==> config.mk <==
export PLATFORM = asap7
export DESIGN_NAME = pipe_stage_elastic
export DESIGN_NICKNAME = d
export VERILOG_FILES = /design/src/rtl/pipe_stage_elastic.sv
export SDC_FILE = /design/constraint.sdc
export NUM_CORES = 1
export LEC_CHECK = 0
export BUFFER_PORTS_ARGS = -buffer_cell BUFx2_ASAP7_75t_R
export CORE_UTILIZATION = 50
export CORNER = TC
export DETAILED_ROUTE_END_ITERATION = 8
export PLACE_DENSITY = 0.76
export SLEW_MARGIN = 40
export SYNTH_ARGS = -nofsm -noshare
export SYNTH_HDL_FRONTEND = slang
export SYNTH_SLANG_ARGS = --single-unit
==> constraint.sdc <==
# times in ps, capacitances in fF
create_clock -name clk -period 450 [get_ports clk]
set_input_delay 45 -clock clk [delete_from_list [all_inputs] [get_ports clk]]
set_output_delay 45 -clock clk [all_outputs]
set_load 1 [all_outputs]
==> src/rtl/pipe_stage_elastic.sv <==
// pipe_stage_elastic: flow-controlled pipeline boundary register with a
// 2-entry skid buffer, synchronous flush and a saturating stall counter.
//
// Ports:
//   clk, reset     rising-edge clock, synchronous active-high reset
//   flush          synchronous squash of all held entries
//   in_valid/in_ready/in_data     upstream valid/ready handshake
//   out_valid/out_ready/out_data  downstream valid/ready handshake
//   occupancy      number of held entries (0..2)
//   stall_count    saturating count of out_valid & !out_ready cycles
//   stall_clr      synchronous clear of stall_count
module pipe_stage_elastic #(
  parameter int unsigned DATA_W     = 32,
  parameter bit          CLEAR_DATA = 1'b1,
  parameter int unsigned CNT_W      = 16
) (
  input  logic              clk,
  input  logic              reset,
  input  logic              flush,
  input  logic              in_valid,
  output logic              in_ready,
  input  logic [DATA_W-1:0] in_data,
  output logic              out_valid,
  input  logic              out_ready,
  output logic [DATA_W-1:0] out_data,
  output logic [1:0]        occupancy,
  output logic [CNT_W-1:0]  stall_count,
  input  logic              stall_clr
);

  localparam logic [CNT_W-1:0] CNT_MAX = {CNT_W{1'b1}};

  typedef enum logic [1:0] {
    S_EMPTY = 2'd0,
    S_ONE   = 2'd1,
    S_FULL  = 2'd2
  } state_t;

  state_t            state_q;
  state_t            state_d;
  logic [DATA_W-1:0] skid_q;
  logic              xfer_in;
  logic              xfer_out;
  logic              main_load;
  logic              main_from_skid;
  logic              skid_load;
  logic [1:0]        occ_d;

  // in_ready and out_valid are flops, so neither handshake has a comb path.
  assign xfer_in  = in_valid & in_ready;
  assign xfer_out = out_valid & out_ready;

  // Next-state and data-load decode.
  always_comb begin
    state_d        = state_q;
    main_load      = 1'b0;
    main_from_skid = 1'b0;
    skid_load      = 1'b0;
    occ_d          = 2'd0;
    case (state_q)
      S_EMPTY: begin
        if (xfer_in) begin
          main_load = 1'b1;
          state_d   = S_ONE;
        end
      end
      S_ONE: begin
        if (xfer_in && xfer_out) begin
          main_load = 1'b1;
        end else if (xfer_in) begin
          skid_load = 1'b1;
          state_d   = S_FULL;
        end else if (xfer_out) begin
          state_d = S_EMPTY;
        end
      end
      S_FULL: begin
        if (xfer_out) begin
          main_load      = 1'b1;
          main_from_skid = 1'b1;
          state_d        = S_ONE;
        end
      end
      default: state_d = S_EMPTY;
    endcase
    // Flush discards any accepted input; an outgoing transfer already happened.
    if (flush) begin
      state_d        = S_EMPTY;
      main_load      = 1'b0;
      main_from_skid = 1'b0;
      skid_load      = 1'b0;
    end
    case (state_d)
      S_ONE:   occ_d = 2'd1;
      S_FULL:  occ_d = 2'd2;
      default: occ_d = 2'd0;
    endcase
  end

  // State and decoded handshake/occupancy registers.
  always_ff @(posedge clk) begin
    if (reset) begin
      state_q   <= S_EMPTY;
      out_valid <= 1'b0;
      in_ready  <= 1'b1;
      occupancy <= 2'd0;
    end else begin
      state_q   <= state_d;
      out_valid <= (state_d != S_EMPTY);
      in_ready  <= (state_d != S_FULL);
      occupancy <= occ_d;
    end
  end

  // Payload registers; cleared on reset/flush only when CLEAR_DATA is set.
  always_ff @(posedge clk) begin
    if (CLEAR_DATA && (reset || flush)) begin
      out_data <= '0;
      skid_q   <= '0;
    end else if (!reset) begin
      if (main_load) begin
        out_data <= main_from_skid ? skid_q : in_data;
      end
      if (skid_load) begin
        skid_q <= in_data;
      end
    end
  end

  // Saturating stall counter; clear beats increment, flush does not touch it.
  always_ff @(posedge clk) begin
    if (reset || stall_clr) begin
      stall_count <= '0;
    end else if (out_valid && !out_ready && (stall_count != CNT_MAX)) begin
      stall_count <= stall_count + CNT_W'(1);
    end
  end

endmodule

## Yosys cells after proc, flatten, opt, wreduce, memory -nomap -nowiden

Cells that the tools add are included.
W data, S select, Z words.

| cells by class | value |
|---|---|
| add/subtract/negate cells | 1 |
| multiply operators | 0 |
| div/mod/pow operators | 0 |
| order comparisons | 0 |
| equal/unequal tests | 6 |
| shifts and indexed selects | 0 |
| multiplexer cells | 19 |
| bitwise gates (word level) | 3 |
| reductions and logical operators | 10 |

Operator list:

| kind | count |
|---|---|
| $mux W32 | 1 |
| $add A16 B1 Y16 const B | 1 |
| $ne A16 B16 Y1 const B | 1 |
| $mux W2 | 6 |
| $mux W1 | 9 |
| $pmux W2 S3 | 1 |
| $eq A2 B1 Y1 const B | 2 |
| $eq A2 B2 Y1 const B | 2 |
| $pmux W2 S2 | 1 |
| $reduce_and A2 Y1 | 2 |
| $logic_and A1 B1 Y1 | 3 |
| $pmux W1 S3 | 1 |
| $and A1 B1 Y1 | 2 |
| $logic_not A2 Y1 | 1 |
| $logic_or A1 B1 Y1 | 2 |
| $ne A2 B2 Y1 const B | 1 |
| $reduce_bool A2 Y1 | 1 |
| $logic_not A1 Y1 | 1 |
| $not A1 Y1 | 1 |

| storage, ports and cells | value |
|---|---|
| flip-flop bits (word level) | 86 |
| bits in latches | 0 |
| bits in writable memories | 0 |
| bits in read-only memories | 0 |
| input port bits | 38 |
| word-level logic and storage cells | 46 |
| memories | 0 |

## Logic depth before layout (Yosys ltp)

| depth | value |
|---|---|
| word-level depth | 8 |
| mapped depth | 7 |

## Least setup slack after synthesis

OpenSTA, ideal clock, no wires.

| path | value |
|---|---|
| path kind | flip-flop to flip-flop |
| start | register stall_count[1] |
| end | register stall_count[15] |
| arrival | 254.6 ps |
| required time | 429.0 ps |
| setup slack | 174.4 ps |
| stages on the path, launching flop included | 7 |
| path buffers | 1 |
| clock period less this slack | 275.6 ps |
| path through | DFFHQNx1 > OR5x1 > OR2x6 > OR3x1 > BUFx6f > OR3x1 > AOI21x1 |

| on the way | value |
|---|---|
| longest elaborated chain between the ends | 2 |

RTL lines:

| what | RTL line | text |
|---|---|---|
| start: declaration | 27 | `output logic [CNT_W-1:0] stall_count,` |
| start signal: assignment | 135 | `stall_count <= stall_count + CNT_W'(1);` |
| branches (longest 2 deep; another with $add A16 B1 Y16) | n/a |  |

Parallel ways; which one is timed is not known.
A chain may end at the register's enable or synchronous reset.

## Final worst setup path

| path | value |
|---|---|
| start | register out_valid |
| end | register skid_q[12] |

| on the way | value |
|---|---|
| longest elaborated chain between the ends | 6 |

RTL lines:

| what | RTL line | text |
|---|---|---|
| start: declaration | 23 | `output logic out_valid,` |
| start signal: assignment | 109 | `out_valid <= (state_d != S_EMPTY);` |
| $and A1 B1 Y1 | 51 | `assign xfer_out = out_valid & out_ready;` |
| $logic_and A1 B1 Y1 | 68 | `if (xfer_in && xfer_out) begin` |
| $mux W1 | 68 |  |
| $mux W1 | 60 | `case (state_q)` |
| $mux W1 | 87 | `if (flush) begin` |
| $reduce_and A2 Y1 (no source line) | n/a |  |
| end signal: assignment | 125 | `skid_q <= in_data;` |
| end: declaration | 41 | `logic [DATA_W-1:0] skid_q;` |

Every way passes these cells.

==> results.cfg <==
[critical_path]
cp_top_family = buffers and inverters
crit_chain = INVx2, AO21x1, OR5x1, BUFx6f, BUFx6f, BUFx6f, AND3x1, AO21x1
cp.required_ps = 511
cpMaxStageDelayCell = OR5x1
critPathBufInv = 4
crit_top_cell = BUFx6f
end_kind = register
critPathLaunchType = register
reg2reg_setup_slack_ps = 121
crit_fanout = 10
critPathMaxStageDelay_ps = 79
crit_arrival_ps = 389
critPathKind = register to register

[clock_network]
numCtsBuffers = 9
clk_path_buf_depth = 2
clock_latency_ps = 64
cts_tree = built
cts_sinks = 86
cts_setup_buffers = 0
cts-htree-levels = 3
clock_tree.root_cell = BUFx4
path_clk_slew_ps = 26

[synth]
synth.top_cell.area_share_pct = 43.3
synthTopCellsByArea = DFFHQNx1 (43%), INVx1 (6.9%), AO32x1 (6.4%)
synthAdderAreaFrac_pct = 0
synth_compound_area_share_pct = 21.1
syn_area_um2 = 57.9
synthXorXnorAreaFrac_pct = 0.831
syn_area_per_cell_um2 = 0.120
synthCells = 481
yosysTopAreaCell = DFFHQNx1
synth_comb_area_leader = simple AND/OR/NAND/NOR gates
synth_simple_gate_area_share_pct = 23.3
syn_nets = 519
synth.distinct_cells = 30
synth_warnings = 1
yosysSeqAreaShare_pct = 43.3
synth_seq_cells = 86

[placement]
io_buffers = 89
dp_hpwl_um = 771
preCtsSetupSlack_ps = 129
routabilityCongestion = 0.522

[timing]
rsz0062_at_grt = no
hold_ws_ps = 1.76
fin_setup_tns_ps = 0
hold_violations = 0
fin_crit_ps = 329
fin_crit_sh_pct = 73.0
tightest_slew_ps = 165
finalClockSkew_ps = 4.30
relSlewSlack_pct = 48.5
setup_viol = 0
fin_ws_ps = 121
max_freq_mhz = 3040
slew_viol_final = 0

[routing]
ant_nets = 0
drt_iter0_drc = 151
routed_wl_um = 1120
wl_m4_um = 112
routed-wl-m3_um = 506
drcViolationCount = 0
wl_per_cell_um = 1.70
dr.pass1.iters = 4
route.layer.m2.wl_um = 452
num_vias = 4302
vias_per_cell = 6.55

[grt]
grt_start_max_net_pins = 45
grt_pass1_vias = 3961
grt_overflow = 0
grt_pass1_wl_um = 1790
grt_usage_pct = 8.31

[floorplan]
die-height_um = 12.8
rows = 39
initial_core_util_pct = 51.4
dieArea_um2 = 163
die_w_um = 12.8
coreArea_um2 = 113
ioPinCount = 90

[power]
p_total_uw = 420
peakVddDrop_mv = 2.32
leakagePower_uw = 0.0676
powerDensity_nw_per_um2 = 6130

[cells_and_area]
layout_common_cells = BUFx2 (107), INVx1 (92), DFFHQNx1 (86)
finish.utilization_pct = 60.8
insertedDiodeCount = 0
final_common_cell = BUFx2
final_nets = 613
drive_gt1_share_pct = 38.0
syn_to_final_growth_pct = 18.1
fill_cells = 598

[outcome]
run_status = complete, no violations

[run]
maxCapViolCount = 0

[hold_path]
hp-class = primary input to register
-- state kept, by name (all words and copies together), names as in the netlist --
name         cells
in_ready         1
occupancy        2
out_data        32
out_valid        1
skid_q          32
stall_count     16
state_q          2
-- worst register-to-register path, stage by stage, from the launching register on --
cell	delay, ps
DFFHQNx1	72
INVx2	18
AO21x1	35
OR5x1	79
BUFx6f	36
BUFx6f	23
BUFx6f	22
AND3x1	18
AO21x1	23
-- repair_timing --
item	in CTS	in global routing
hold buffers	4	12
endpoints found under the hold margin	4	12
resized for setup	0	0
-- cells in the mapped netlist, drive strengths merged --
cell    instances
NOR3            2
OR5             3
OA211           5
OR2             6
OA21           35
NAND2          38
AOI211          1
NOR2            8
AO32           32
DFFHQN         86
XNOR2           2
BUF            33
OAI21           5
OR4             7
INV            93
AND5            1
XOR2            1
OR3             5
AND2           36
AOI21           3
AND3           42
AO21           37
-- per-stage QoR --
stage | area [um^2] | std cells
global placement | 64.7 | 621
finish | 68.4 | 657
CTS | 67.3 | 643
global route | 68.4 | 657
floorplan | 57.9 | 481
detailed placement | 65.1 | 624
-- layer usage --
layer	global-route usage [%]	part of all wire, %
M2	19.8	41
M3	15.2	45
M4	2.91	10
M5	3.06	4.0
M6	0	0
M7	0	0
-- cell families (layout without fill, tap and decap cells) --
group	Yosys count	in the layout
buf+inv	126	224
flops	86	86
compound gates	118	118
xor+xnor	3	3
simple gates	148	148
-- area by class of cell --
class	count	area [um^2]	share of cell area, %
multi-input cells	269	26.2	38.3
flip-flops and latches	86	25.1	36.6
repair buffers	116	8.97	13.1
inverters	93	4.08	5.97
well taps	78	2.27	3.32
clock buffers	13	1.71	2.49
clock inverters	2	0.146	0.213
-- power by group --
part	total (uW)	internal (uW)	switching (uW)
clock	148	73.5	75.0
sequential	233	231	1.88
combinational	38.8	20.2	18.5
-- final timing paths --
path | startpoint | endpoint | depth (start not counted)
setup / recovery | out_valid | skid_q[12] | 8
hold / removal | in_data[17] | skid_q[17] | 2
setup reg to reg | out_valid | skid_q[12] | 8
hold reg to reg | stall_count[15] | stall_count[15] | 1
Note: power is estimated with default switching activity, not from simulation.
